==> src/rtl/timer_ctrl_pkg.sv <==
// Shared types and constants for the timer controller: FSM state encoding and mode values.
package timer_ctrl_pkg;

  typedef enum logic [1:0] {
    IDLE  = 2'd0,
    RUN   = 2'd1,
    PAUSE = 2'd2
  } state_e;

  localparam logic MODE_ONESHOT = 1'b0;
  localparam logic MODE_RELOAD  = 1'b1;

endpackage

==> src/rtl/timer_prescaler.sv <==
// Prescale divider: emits one tick every div+1 enabled cycles; clr restarts the phase.
module timer_prescaler #(
  parameter int PS_WIDTH = 8
) (
  input  logic                clk,
  input  logic                rst_n,
  input  logic                en,
  input  logic                clr,
  input  logic [PS_WIDTH-1:0] div,
  output logic                tick
);

  logic [PS_WIDTH-1:0] ps_cnt_q;
  logic [PS_WIDTH-1:0] ps_cnt_d;
  logic                wrap;

  always_comb begin
    wrap     = (ps_cnt_q == div);
    tick     = en && wrap;
    ps_cnt_d = ps_cnt_q;
    if (clr) begin
      ps_cnt_d = '0;
    end else if (en) begin
      ps_cnt_d = wrap ? '0 : ps_cnt_q + PS_WIDTH'(1);
    end
  end

  always_ff @(posedge clk or negedge rst_n) begin
    if (!rst_n) begin
      ps_cnt_q <= '0;
    end else begin
      ps_cnt_q <= ps_cnt_d;
    end
  end

endmodule

==> src/rtl/timer_ctrl.sv <==
// Timer sequencing controller: start/stop/pause FSM, prescaled counter, terminal-count match and sticky irq.
// Optional capture port set enabled by defining TIMER_CTRL_CAPTURE_EN.
module timer_ctrl
  import timer_ctrl_pkg::*;
#(
  parameter int WIDTH    = 32,
  parameter int PS_WIDTH = 8
) (
  input  logic                clk,
  input  logic                rst_n,
  input  logic                cfg_we,
  input  logic [WIDTH-1:0]    cfg_period,
  input  logic [PS_WIDTH-1:0] cfg_prescale,
  input  logic                cfg_mode,
  input  logic                start,
  input  logic                stop,
  input  logic                hold,
  input  logic                irq_ack,
  output logic                busy,
  output logic [WIDTH-1:0]    count,
  output logic                done_pulse,
  output logic                irq,
  output logic                overrun,
`ifdef TIMER_CTRL_CAPTURE_EN
  input  logic                capture_in,
  output logic [WIDTH-1:0]    capture_val,
  output logic                capture_valid,
`endif
  output logic [1:0]          dbg_state
);

  state_e               state_q;
  logic [WIDTH-1:0]     count_q;
  logic [WIDTH-1:0]     period_q;
  logic [PS_WIDTH-1:0]  prescale_q;
  logic                 mode_q;
  logic                 busy_q;
  logic                 done_q;
  logic                 irq_q;
  logic                 ovr_q;

  logic ps_en;
  logic ps_clr;
  logic tick;
  logic match;

  // Counting happens on every busy cycle without hold; stop suppresses the tick so it beats any match.
  assign ps_en  = (state_q != IDLE) && !stop && !hold;
  assign ps_clr = (state_q == IDLE) && start && !stop;
  assign match  = tick && (count_q == period_q);

  timer_prescaler #(
    .PS_WIDTH(PS_WIDTH)
  ) u_prescaler (
    .clk  (clk),
    .rst_n(rst_n),
    .en   (ps_en),
    .clr  (ps_clr),
    .div  (prescale_q),
    .tick (tick)
  );

  always_ff @(posedge clk or negedge rst_n) begin
    if (!rst_n) begin
      state_q    <= IDLE;
      count_q    <= '0;
      period_q   <= '0;
      prescale_q <= '0;
      mode_q     <= MODE_ONESHOT;
      busy_q     <= 1'b0;
      done_q     <= 1'b0;
      irq_q      <= 1'b0;
      ovr_q      <= 1'b0;
    end else begin
      done_q <= match;
      // A match sets irq even when acked in the same cycle; overrun needs irq already pending.
      if (match) begin
        irq_q <= 1'b1;
        if (irq_q) begin
          ovr_q <= 1'b1;
        end else if (irq_ack) begin
          ovr_q <= 1'b0;
        end
      end else if (irq_ack) begin
        irq_q <= 1'b0;
        ovr_q <= 1'b0;
      end

      case (state_q)
        IDLE: begin
          if (cfg_we) begin
            period_q   <= cfg_period;
            prescale_q <= cfg_prescale;
            mode_q     <= cfg_mode;
          end
          if (start && !stop) begin
            state_q <= RUN;
            busy_q  <= 1'b1;
            count_q <= '0;
          end
        end
        RUN, PAUSE: begin
          if (stop) begin
            state_q <= IDLE;
            busy_q  <= 1'b0;
          end else if (match && (mode_q == MODE_ONESHOT)) begin
            state_q <= IDLE;
            busy_q  <= 1'b0;
          end else begin
            state_q <= hold ? PAUSE : RUN;
            if (match) begin
              count_q <= '0;
            end else if (tick) begin
              count_q <= count_q + WIDTH'(1);
            end
          end
        end
        default: begin
          state_q <= IDLE;
          busy_q  <= 1'b0;
        end
      endcase
    end
  end

  assign busy       = busy_q;
  assign count      = count_q;
  assign done_pulse = done_q;
  assign irq        = irq_q;
  assign overrun    = ovr_q;
  assign dbg_state  = state_q;

`ifdef TIMER_CTRL_CAPTURE_EN
  logic             cap_prev_q;
  logic [WIDTH-1:0] cap_val_q;
  logic             cap_valid_q;

  always_ff @(posedge clk or negedge rst_n) begin
    if (!rst_n) begin
      cap_prev_q  <= 1'b0;
      cap_val_q   <= '0;
      cap_valid_q <= 1'b0;
    end else begin
      cap_prev_q  <= capture_in;
      cap_valid_q <= 1'b0;
      if (capture_in && !cap_prev_q && (state_q != IDLE)) begin
        cap_val_q   <= count_q;
        cap_valid_q <= 1'b1;
      end
    end
  end

  assign capture_val   = cap_val_q;
  assign capture_valid = cap_valid_q;
`endif

endmodule

==> config.mk <==
export PLATFORM = asap7
export DESIGN_NAME = timer_ctrl
export DESIGN_NICKNAME = d
export VERILOG_FILES = /design/src/rtl/timer_ctrl_pkg.sv /design/src/rtl/timer_prescaler.sv /design/src/rtl/timer_ctrl.sv
export SDC_FILE = /design/constraint.sdc
export NUM_CORES = 1
export LEC_CHECK = 0
export BUFFER_PORTS_ARGS = -buffer_cell BUFx2_ASAP7_75t_R
export CAP_MARGIN = 5
export CORE_ASPECT_RATIO = 2
export CORE_MARGIN = 0.5
export CORE_UTILIZATION = 55
export CORNER = TC
export DETAILED_ROUTE_END_ITERATION = 8
export PLACE_DENSITY = 0.84
export SYNTH_ARGS = -nofsm -noshare
export SYNTH_HDL_FRONTEND = slang
export SYNTH_SLANG_ARGS = --single-unit
==> constraint.sdc <==
# times in ps, capacitances in fF
create_clock -name clk -period 430 [get_ports clk]
set_input_delay 21.5 -clock clk [delete_from_list [all_inputs] [get_ports clk]]
set_output_delay 21.5 -clock clk [all_outputs]
set_load 10 [all_outputs]
Yosys cells after proc, flatten, opt, wreduce, memory -nomap -nowiden
Cells that the tools add are included.
{"block": "word_totals", "wordCells": 64, "input_bits": 48, "reg_bits": 87}
{"block": "classes", "addsub": 2, "mux": 23, "eq_ne": 9, "bitwise": 1, "reduce_logical": 19}
{"cell": "2-to-1 mux 32 bit", "n": 5}
{"cell": "case mux 32 bit (2 select lines)", "n": 1}
{"cell": "adder 32 x 1 -> 32 bit, second input constant", "n": 1}
{"cell": "== test 32 bit", "n": 1}
{"cell": "2-to-1 mux 8 bit", "n": 3}
{"cell": "adder 8 x 1 -> 8 bit, second input constant", "n": 1}
{"cell": "== test 8 bit", "n": 1}
{"cell": "logical AND 1 bit", "n": 8}
{"cell": "2-to-1 mux 1 bit", "n": 8}
{"cell": "2-to-1 mux 2 bit", "n": 4}
{"cell": "nonzero test 2 bit", "n": 4}
{"cell": "inequality test 3 bit, second input constant", "n": 2}
{"cell": "AND reduction 5 bit", "n": 1}
{"cell": "inequality test 2 bit, second input constant", "n": 2}
{"cell": "case mux 2 bit (2 select lines)", "n": 1}
{"cell": "AND reduction 2 bit", "n": 2}
{"cell": "== test 2 x 1 -> 1 bit, second input constant", "n": 1}
{"cell": "== test 2 bit, second input constant", "n": 1}
{"cell": "logical NOT 1 bit", "n": 2}
{"cell": "logical NOT 2 bit", "n": 1}
{"cell": "inequality test 2 x 1 -> 1 bit, second input constant", "n": 1}
{"cell": "case mux 1 bit (2 select lines)", "n": 1}
{"cell": "OR reduction 2 bit", "n": 1}
{"cell": "inverter 1 bit", "n": 1}

Logic depth before layout (Yosys ltp)
Gate-level depths: netlist of run 1.
{"block": "logic_depth", "word_depth": 9, "ltp_mapped": 9}

Modules after synthesis
From an unflattened synthesis of run 1, not the netlist that was laid out.
{"block": "unflattened", "hier_cells": 505, "hier_area_um2": 73.614}
{"mod": "timer_ctrl", "instances": 1, "cells_each": 445, "seq_area_each_um2": 29.947, "area_each_um2": 64.414}
{"mod": "timer_prescaler", "instances": 1, "cells_each": 60, "seq_area_each_um2": 3.033, "area_each_um2": 9.200}

Worst setup path before layout of run 1
No wires, ideal clock.
{"block": "synth_path", "path_type": "reg2reg", "from": "reg count_q[1], in the netlist count[1]", "to": "reg count_q[31], in the netlist count[31]", "slack_ps": 78.8, "path_stages_with_launch": 9, "setup_ps": 19.3, "arrival_time_ps": 331.9, "path_cell_list": "DFFASRHQNx1 > OR4x2 > OR3x1 > BUFx6f > OR4x2 > NOR2x2 > AND2x4 > AND5x1 > AO21x2"}
{"block": "synth_between", "elab_chain_len": 6, "elab_cells_between_ends": 12, "classes_between": "add/sub (1); eq/ne (3); mux (5); reduce/logical (3)"}
{"element": "from (decl)", "line": "timer_ctrl.sv:33", "text": "logic [WIDTH-1:0] count_q;"}
{"element": "from (signal assigned)", "line": "timer_ctrl.sv:114", "text": "count_q <= count_q + WIDTH'(1);"}
{"element": "adder 32 x 1 -> 32 bit / == test 32 bit (equally long branches)", "line": "timer_ctrl.sv:114, timer_ctrl.sv:50"}
{"element": "2-to-1 mux 32 bit / logical AND 1 bit (equally long branches)", "line": "timer_ctrl.sv:113, timer_ctrl.sv:50"}
{"element": "2-to-1 mux 32 bit", "line": "timer_ctrl.sv:111", "text": "if (match) begin"}
{"element": "2-to-1 mux 32 bit", "line": "timer_ctrl.sv:106", "text": "end else if (match && (mode_q == MODE_ONESHOT)) begin"}
{"element": "2-to-1 mux 32 bit", "line": "timer_ctrl.sv:103", "text": "if (stop) begin"}
{"element": "case mux 32 bit (2 select lines)", "line": "timer_ctrl.sv:89", "text": "case (state_q)"}
Several ways; a longest one is shown, not always the timed one. The select of a mux whose other input is x is not followed.
A chain may end at the register's enable or synchronous reset.

Worst setup path after layout of run 1
Same ends and word-level chain as after synthesis.

==> summary.md, run 1 <==
| Metric | Value |
|---|---|
| Grt M4 use | `1.91%` |
| Via count | `between 5000 and 6000` |
| Max Freq | `2620 MHz` |
| Row Count | `58` |
| Outcome | `completed` |
| GR Util M2 | `24.8%` |
| Fin crit share | `88.8%` |
| Drt drc | `0` |
| Dominant synthesized flop cell | `DFFASRHQNx1` |
| Worst clock skew | `roughly 5.3 ps` |
| Number of vias per cell | `6.31` |
| CTS clk-pin slew, worst paths | `28 ps` |
| PwrDens | `roughly 10000 nW/µm²` |
| Commonest non-fill, non-tap cell in the layout | `BUFx2` |
| Rel. slew slack | `34.3%` |
| CP arrival | `431 ps` |
| Switching share of power | `40.9%` |
| Max Fanout on Critical Path | `9` |
| Sw power | `368 µW` |
| Layout cell share with drive strength beyond 1 | `40.1%` |
| Register Area | `33.0 µm²` |
| Final Hold Violating Endpoints | `0` |
| TritonCTS clock tree | `built` |
| Clock Path Buffers | `2` |
| DR pass1 iterations | `3` |
| Root buffer cell | `BUFx4` |
| Min-delay worst type | `in2reg` |
| Combinational share of power | `about 45%` |
| CTS Buf Count | `9` |
| Die Y-Extent | `17.0 µm` |
| Vias in the first global route | `5267` |
| Largest net degree at the start of global routing | `just under 90` |
| DPL Wire Length | `1140 µm` |
| Congestion Overflow GR | `0` |
| LEAKAGE | `62.2 nW` |
| Final Critical Period | `382 ps` |
| WL final | `1580 µm` |
| GRT Overall Usage | `between 10% and 20%` |
| M3 global-route usage | `between 30% and 40%` |
| Clk sink count | `between 80 and 90` |
| Crit path kind | `reg2reg` |
| Register area share after synthesis | `47.1%` |
| Post-route cell area | `90.8 µm²` |
| NumNets Final | `777` |
| Final setup fails | `0` |
| CTS HTree Levels | `3` |
| Post-Synthesis Cells | `471` |
| Diodes inserted | `0` |
| Final GP Congestion | `0.570` |
| Area of the mapped netlist | `about 70 µm²` |
| I/O Buffers | `between 80 and 90` |
| RSZ-0062 raised after global routing | `false` |
| Clock Power Share | `between 10% and 20%` |
| First-pass GRT wire length | `between 2000 and 2500 µm` |
| Avg Inst Size Synth | `0.149 µm²` |
| Synth warn | `1` |
| I/O pin count | `86` |
| Filler instances | `591` |
| Register bit total from synthesis | `between 80 and 90` |
| Area delta synth->final | `29.6%` |
| DR iter-0 viols | `slightly above 90` |
| Cell Area, Placed | `82.3 µm²` |
| P_int | `533 µW` |
| Worst skew pair latency | `67 ps` |
| Antenna-violating nets left | `0` |
| Worst Path Required | `roughly 480 ps` |
| R2R Setup Slk | `48 ps` |
| Top Usage Layer GRT | `M3` |
| Die area | `152 µm²` |
| Worst IR Drop VDD | `about 2800 µV` |
| Pins Over Slew Limit | `0` |
| Area of the multi-input gates | `33.1 µm²` |
| Critical path launch point type | `register` |
| Crit end category | `register` |
| Worst-margin pin slew | `210 ps` |
| DIE WIDTH | `approximately 9 µm` |
| WL/cell | `between 1.5 and 2 µm` |
| Distinct cells, synth | `34` |
| Initial Util | `56.4%` |
| Max_cap viols | `0` |
| Core area | `124 µm²` |
| Setup TNS | `0 ps` |
| Most frequent cells in the layout | `BUFx2 (175), DFFASRHQNx1 (87), TIEHIx1 (87)` |
| Async set-or-reset flop fraction in the synthesized netlist | `100%` |
| Reg power frac | `38.2%` |
## flip-flops by register name (all words and copies together), names as in the netlist
name,flops
count,32
period_q,32
prescale_q,8
u_prescaler.ps_cnt_q,8
dbg_state,2
busy,1
done_pulse,1
irq,1
mode_q,1
overrun,1
## final cells by class
type	count	area share, %
tap	116	3.72
sequential	87	36.3
inverter	52	2.50
multi-input combinational	311	36.4
tie	87	4.19
clock inverter	6	0.931
timing repair buffer	181	14.7
clock buffer	10	1.20
## power groups by stage
stage | Combinational [mW] | Clock (mW) | Sequential, mW
after global placement | 0.385 | 0 | 0.348
after detailed placement | 0.390 | 0 | 0.350
after global routing | 0.423 | 0.154 | 0.348
after floorplan | 0.350 | 0 | 0.334
after CTS | 0.405 | 0.148 | 0.344
final | 0.409 | 0.147 | 0.344
## synthesized netlist by cell type, types with 4 or more instances
master | n | area (µm²)
AND2x2 | 10 | 0.875
AND3x1 | 14 | 1.22
AND4x1 | 10 | 1.02
AND5x1 | 4 | 0.467
AO21x1 | 50 | 4.37
AO32x1 | 6 | 0.700
AOI21x1 | 6 | 0.700
BUFx2 | 12 | 0.875
BUFx3 | 5 | 0.437
DFFASRHQNx1 | 87 | 33.0
INVx1 | 52 | 2.27
NAND2x1 | 7 | 0.612
NOR2x1 | 55 | 4.81
OA21x2 | 20 | 2.04
OAI21x1 | 15 | 1.75
OAI22x1 | 10 | 1.46
OR2x2 | 13 | 1.14
OR3x1 | 25 | 2.19
OR4x1 | 8 | 0.816
XNOR2x2 | 41 | 6.58
XOR2x2 | 4 | 0.642
## metrics by stage
stage               std cells  hold WS, ps  total power [mW]  setup slack (ps)  util, %
floorplan                 557        0.337             0.684              78.8        -
global placement          744         36.4             0.734              64.1     66.2
detailed placement        744         37.2             0.740              60.2     66.2
CTS                       849        0.808             0.897              53.4     73.0
global route              850         1.13             0.926              44.6     73.1
finish                    850         2.78             0.901              48.3     73.1
## what timing repair did
action / CTS / global route
setup buffers: 0 / 0
hold buffers: 89 / 1
endpoints found under the hold margin: 133 / 1
resized for setup: 0 / 0
## cell families after synthesis
family | synth area share, %
simple gates | 20.3
flops | 47.1
buf+inv | 5.70
xor+xnor | 10.3
other cells | 0.0624
compound gates | 16.6
## path summary, 6_finish.rpt
kind,from,endpoint,cells past startpoint
min in group asynchronous,rst_n,period_q[4],4
worst max register to register,count[1],count[31],7
worst min-delay path,cfg_period[11],period_q[11],5
worst min register to register,busy,busy,1
worst max-delay path,count[1],count[31],7
max in group asynchronous,rst_n,count[28],4
## layer usage
layer / vias to the layer above / wire [µm]
M7: - / 0
M1: 2006 / -
M6: 0 / 0
M5: 0 / 104
M2: 2913 / 446
M4: 91 / 113
M3: 353 / 913
## critical path: stages, from the launching register on
cell and delay [ps]:
DFFASRHQNx1 82, OR4x2 66, OR3x1 58, OR4x2 62, NOR2x2 15, AND2x4 21, AND5x1 41, AO21x2 18
No activity file was read; power rests on OpenSTA's default activity.
==> inputs of run 2 (changes only) <==
Settings changed: CTS_BUF_LIST set to BUFx16f_ASAP7_75t_R, CTS_CLUSTER_SIZE set to 16.
==> run 2 against run 1 <==
- the run now ends with hold timing unresolved
- routed wire length is 3.9% lower
- sequential cell count stayed put
- sequential share of layout area increased by 0.64 points
- cell count is 5.5% lower
- count of clock-buffer cells in the layout fell by 1
- non-clock buffer count fell by 47
- critical path depth did not move
- clock skew fell by 1.1 ps
- hold slack got worse by 8.0 ps
- clock power increased by 78%
- first-iteration DRC count rose by 3.3%
- via count fell by 4.6%
- largest cell class unchanged
==> summary.md, run 2 (synthesis gave the netlist of run 1 again) <==
| Metric | Value |
|---|---|
| Outcome | `finished, violations left` |
| Failing checks | `hold timing` |
| DR pass1 iterations | `4` |
| Via count | `5117` |
| CP max stage cell | `DFFASRHQNx1` |
| Worst skew pair latency | `49 ps` |
| DPL Wire Length | `1140 µm` |
| Final Hold Violating Endpoints | `6` |
| I/O pin count | `86` |
| Worst IR Drop VDD | `4310 µV` |
| Setup TNS | `0 ps` |
| # Post-CTS Setup Buffers | `0` |
| Fin cells | `about 800` |
| DR WL M4 | `100 µm` |
| WL/cell | `1.89 µm` |
| Crit path max-delay family | `simple AND/OR/NAND/NOR gates` |
| CTS clk-pin slew, worst paths | `13 ps` |
| RSZ-0062 raised after global routing | `false` |
| Area delta synth->final | `27.4%` |
| LEAKAGE | `62.3 nW` |
| I/O Buffers | `85` |
| Rel. slew slack | `26.9%` |
| Vias in the first global route | `5004` |
| Most frequent cells in the layout | `BUFx2 (128), DFFASRHQNx1 (87), TIEHIx1 (87)` |
| WL final | `1520 µm` |
| Crit path depth | `7` |
| Antenna-violating nets left | `0` |
| Max_cap viols | `0` |
| Register-to-Register Path Depth | `7` |
| CTS HTree Levels | `3` |
| Max Fanout on Critical Path | `9` |
| Final Critical Period | `379 ps` |
| Worst path bufs/invs | `0` |
| Critical path launch point type | `register` |
| Pins Over Slew Limit | `0` |
| Max Freq | `2640 MHz` |
| WHS | `-5.21 ps` |
| NumNets Final | `730` |
| Final GP Congestion | `between 0.5 and 0.6` |
| Post-placement cell count | `744` |
| CP arrival | `408 ps` |
| Worst path max stage delay | `just under 80 ps` |
| Root buffer cell | `BUFx16f` |
| Clock Path Buffers | `2` |
| Commonest non-fill, non-tap cell in the layout | `BUFx2` |
| Routed length on M3 | `886 µm` |
| Number of vias per cell | `roughly 6.4` |
| Crit end category | `register` |
| DR iter-0 viols | `95` |
| Diodes inserted | `0` |
| Layout cell share with drive strength beyond 1 | `36.0%` |
| Die Y-Extent | `17.0 µm` |
| DRT M2 WL | `437 µm` |
| Die area | `152 µm²` |
| PwrDens | `11300 nW/µm²` |
| First-pass GRT wire length | `2380 µm` |
| Row Count | `58` |
| DIE WIDTH | `8.98 µm` |
| Fin crit share | `88.2%` |
| Core area | `124 µm²` |
| Min-delay worst type | `in2async` |
| TritonCTS clock tree | `built` |
| Worst Path Required | `about 460 ps` |
| CP Cell Sequence | `OR4x2 -> OR3x1 -> OR4x2 -> NOR2x2 -> AND2x4 -> AND5x1 -> AO21x2` |
| Drt drc | `0` |
| CTS Buf Count | `9` |
| Congestion Overflow GR | `0` |
| Largest net degree at the start of global routing | `88` |
| Worst clock skew | `4.25 ps` |
| Crit path kind | `reg2reg` |
| Initial Util | `roughly 56%` |
| Most frequent CP cell | `OR4x2` |
| Post-cts sizing count | `0` |
| GRT Overall Usage | `12.8%` |
| Worst-margin pin slew | `234 ps` |
| Clk sink count | `87` |
| Hold-fix buffers, CTS | `43` |
| Final setup fails | `0` |
run 2: final timing paths:
| path | end | slack, ps | startpoint |
|---|---|---|---|
| min in group clk | period_q[11] | 9 | cfg_period[11] |
| worst min register to register | busy | 58 | busy |
| max in group asynchronous | period_q[13] | 357 | rst_n |
| worst max register to register | count[31] | 51 | count[1] |
| worst min-delay path | period_q[4] | -5 | rst_n |
| worst max-delay path | count[31] | 51 | count[1] |
run 2: area by class of cell:
cell class | count | area, µm²
fill | 606 | 35.0
multi-input combinational | 311 | 33.1
sequential | 87 | 33.0
timing repair buffer | 134 | 9.97
tie | 87 | 3.81
tap | 116 | 3.38
clock buffer | 9 | 2.89
inverter | 52 | 2.27
clock inverter | 7 | 0.904
run 2: through the flow:
| stage | total power [mW] | hold slack [ps] | setup slack (ps) | cell area (µm²) | utilization [%] |
|---|---|---|---|---|---|
| 2_1_floorplan | 0.684 | 0.337 | 78.8 | 73.8 | - |
| 3_3_place_gp | 0.734 | 36.4 | 64.1 | 82.3 | 66.2 |
| 3_5_place_dp | 0.740 | 37.2 | 60.2 | 82.3 | 66.2 |
| 4_1_cts | 1.01 | 6.82 | 56.0 | 89.3 | 71.8 |
| 5_1_grt | 1.03 | 2.37 | 47.3 | 89.3 | 71.8 |
| 6_report | 1.01 | -5.21 | 50.6 | 89.3 | 71.8 |
run 2: metal layers:
| metal | vias up | share of wire [%] | track usage, % |
|---|---|---|---|
| M6 | 0 | 0 | 0 |
| M4 | 84 | 6.6 | 1.94 |
| M5 | 0 | 5.9 | 6.07 |
| M7 | - | 0 | 0 |
| M3 | 320 | 58 | 29.8 |
| M1 | 1912 | - | - |
| M2 | 2801 | 29 | 23.9 |
run 2: worst reg2reg max path, stage by stage, from the launching register on:
cell and delay [ps]:
DFFASRHQNx1 77, OR4x2 66, OR3x1 58, OR4x2 63
NOR2x2 15, AND2x4 21, AND5x1 41, AO21x2 18
run 2: where the power goes:
| part | internal, mW | leakage [nW] | switching, mW | total (mW) |
|---|---|---|---|---|
| registers | 0.278 | 13.7 | 0.0695 | 0.347 |
| clock network | 0.153 | 5.46 | 0.109 | 0.262 |
| logic | 0.198 | 43.2 | 0.203 | 0.401 |
| total | 0.629 | 62.3 | 0.382 | 1.01 |
==> inputs of run 3 (changes only) <==
Settings changed: MAX_ROUTING_LAYER set to M5, TNS_END_PERCENT set to 1.
==> run 3 against run 2 <==
- the run now ends clean
- clock power is essentially flat
- critical path depth did not move
- worst setup slack gained 1.8 ps
- clock skew up 0.39 ps
- global-route usage increased by 3.7 points
- via count increased by 1.6%
- combinational power is essentially flat
- routed wire length down 0.20%
- critical path type unchanged
- critical endpoint unchanged
==> summary.md, run 3 (synthesis gave the netlist of run 1 again) <==
| Metric | Value |
|---|---|
| Outcome | `completed` |
| GRT Overall Usage | `between 10% and 20%` |
| LEAKAGE | `62.3 nW` |
| Root buffer cell | `BUFx16f` |
| R2R Setup Slk | `52 ps` |
| Worst Path Required | `459 ps` |
| Setup TNS | `0 ps` |
| Fin crit share | `87.8%` |
| NumNets Final | `731` |
| Max_cap viols | `0` |
| Crit end category | `register` |
| First-pass GRT wire length | `2360 µm` |
| Core area | `124 µm²` |
| Worst skew pair latency | `49 ps` |
| Register Area | `between 30 and 40 µm²` |
| Crit path kind | `reg2reg` |
| CTS Buf Count | `9` |
| Worst path max stage delay | `77 ps` |
| Most frequent CP cell | `OR4x2` |
| Antenna-violating nets left | `0` |
| CTS clk-pin slew, worst paths | `between 10 and 15 ps` |
| Clk sink count | `between 80 and 90` |
| CP max stage cell | `DFFASRHQNx1` |
| Critical path launch point type | `register` |
| Filler instances | `604` |
| CP Cell Sequence | `OR4x2 -> OR3x1 -> OR4x2 -> NOR2x2 -> AND2x4 -> AND5x1 -> AO21x2` |
| Worst-margin pin slew | `between 200 and 250 ps` |
| Diodes inserted | `0` |
| R2R Path End | `count[31]` |
| Area delta synth->final | `27.5%` |
| Post-placement cell count | `744` |
| Largest net degree at the start of global routing | `between 80 and 90` |
| I/O Buffers | `85` |
| Final setup fails | `0` |
| Max Fanout on Critical Path | `9` |
| Worst R2R Start | `count[0]` |
| WL/cell | `1.88 µm` |
| Clock Path Buffers | `2` |
| Via count | `just over 5000` |
| CTS HTree Levels | `3` |
| I/O pin count | `86` |
| Layout cell share with drive strength beyond 1 | `36.0%` |
| Area of the multi-input gates | `33.1 µm²` |
| Initial Util | `a little under three fifths` |
| CP arrival | `407 ps` |
| DPL Wire Length | `1130 µm` |
| WL final | `1510 µm` |
| Final Critical Period | `roughly 380 ps` |
| PwrDens | `11300 nW/µm²` |
| Min-delay worst type | `in2async` |
| Max Freq | `roughly 2600 MHz` |
| DR iter-0 viols | `67` |
| Row Count | `58` |
| Total power | `1.01 mW` |
| Die Y-Extent | `17.0 µm` |
| Commonest non-fill, non-tap cell in the layout | `BUFx2` |
| Number of vias per cell | `between 6 and 7` |
| Pins Over Slew Limit | `0` |
| Die area | `roughly 150 µm²` |
| Final GP Congestion | `0.628` |
| DIE WIDTH | `between 8 and 9 µm` |
| Drt drc | `0` |
| Register-to-Register Path Depth | `7` |
| Worst IR Drop VDD | `roughly 3900 µV` |
| Rel. slew slack | `29.7%` |
| Final Hold Violating Endpoints | `0` |
| Worst clock skew | `~4.6 ps` |
| Congestion Overflow GR | `0` |
| RSZ-0062 raised after global routing | `false` |
| DR pass1 iterations | `4` |
| Fin cells | `about 800` |
| TritonCTS clock tree | `built` |
| Most frequent cells in the layout | `BUFx2 (129), DFFASRHQNx1 (87), TIEHIx1 (87)` |
| Vias in the first global route | `4949` |
## run 3: layer usage
metal / wire (µm) / vias to the layer above / global-route usage [%] / share of wire [%]
M1: - / 1914 / - / -
M2: 440 / 2822 / 23.2 / 29
M3: 888 / 379 / 30.5 / 59
M4: 106 / 84 / 2.00 / 7.0
M5: 77 / 0 / 4.78 / 5.1
M6: 0 / 0 / - / 0
M7: 0 / - / - / 0
## run 3: report_power, final
part	internal, mW	switching (mW)	total, mW
registers	0.278	0.0692	0.347
clock network	0.153	0.108	0.261
logic	0.198	0.204	0.401
## run 3: how the worst max path moves through the flow
| stage | startpoint | endpoint | slack, ps | cells past startpoint |
|---|---|---|---|---|
| 2_1_floorplan | count[1] | count[31] | 79 | 8 |
| 3_3_place_gp | count[1] | count[31] | 64 | 7 |
| 3_5_place_dp | count[0] | count[31] | 61 | 7 |
| 4_1_cts | count[0] | count[31] | 55 | 7 |
| 5_1_grt | count[0] | count[31] | 47 | 7 |
| 6_report | count[0] | count[31] | 52 | 7 |
## run 3: area by class of cell
type | count | share of cell area (%)
multi-input combinational | 311 | 37.0
sequential | 87 | 36.9
timing repair buffer | 135 | 11.2
tie | 87 | 4.26
tap | 116 | 3.79
clock buffer | 9 | 3.23
inverter | 52 | 2.55
clock inverter | 7 | 0.996
## run 3: critical path: cells and delay by family, from the launching register on
family,cells,cell delay (ps)
AO/OA/AOI/OAI,1,19
AND/OR/NAND/NOR,6,261
flip-flops,1,77
## run 3: stage by stage
stage          setup WS [ps]  hold WS, ps  cell area (µm²)  util [%]
3_3_place_gp            64.0         36.4             82.3      66.2
4_1_cts                 55.3         6.27             89.3      71.8
5_1_grt                 47.2         7.97             89.3      71.9
6_report                52.3         5.37             89.3      71.9
3_5_place_dp            60.6         37.2             82.3      66.2
2_1_floorplan           78.8        0.337             73.8         -
## run 3: what timing repair did
action	in CTS	in global routing
endpoints found under the setup margin	0	0
hold buffers	43	1
hold endpoints to repair	42	13
gates resized for setup	0	0
setup buffers	0	0
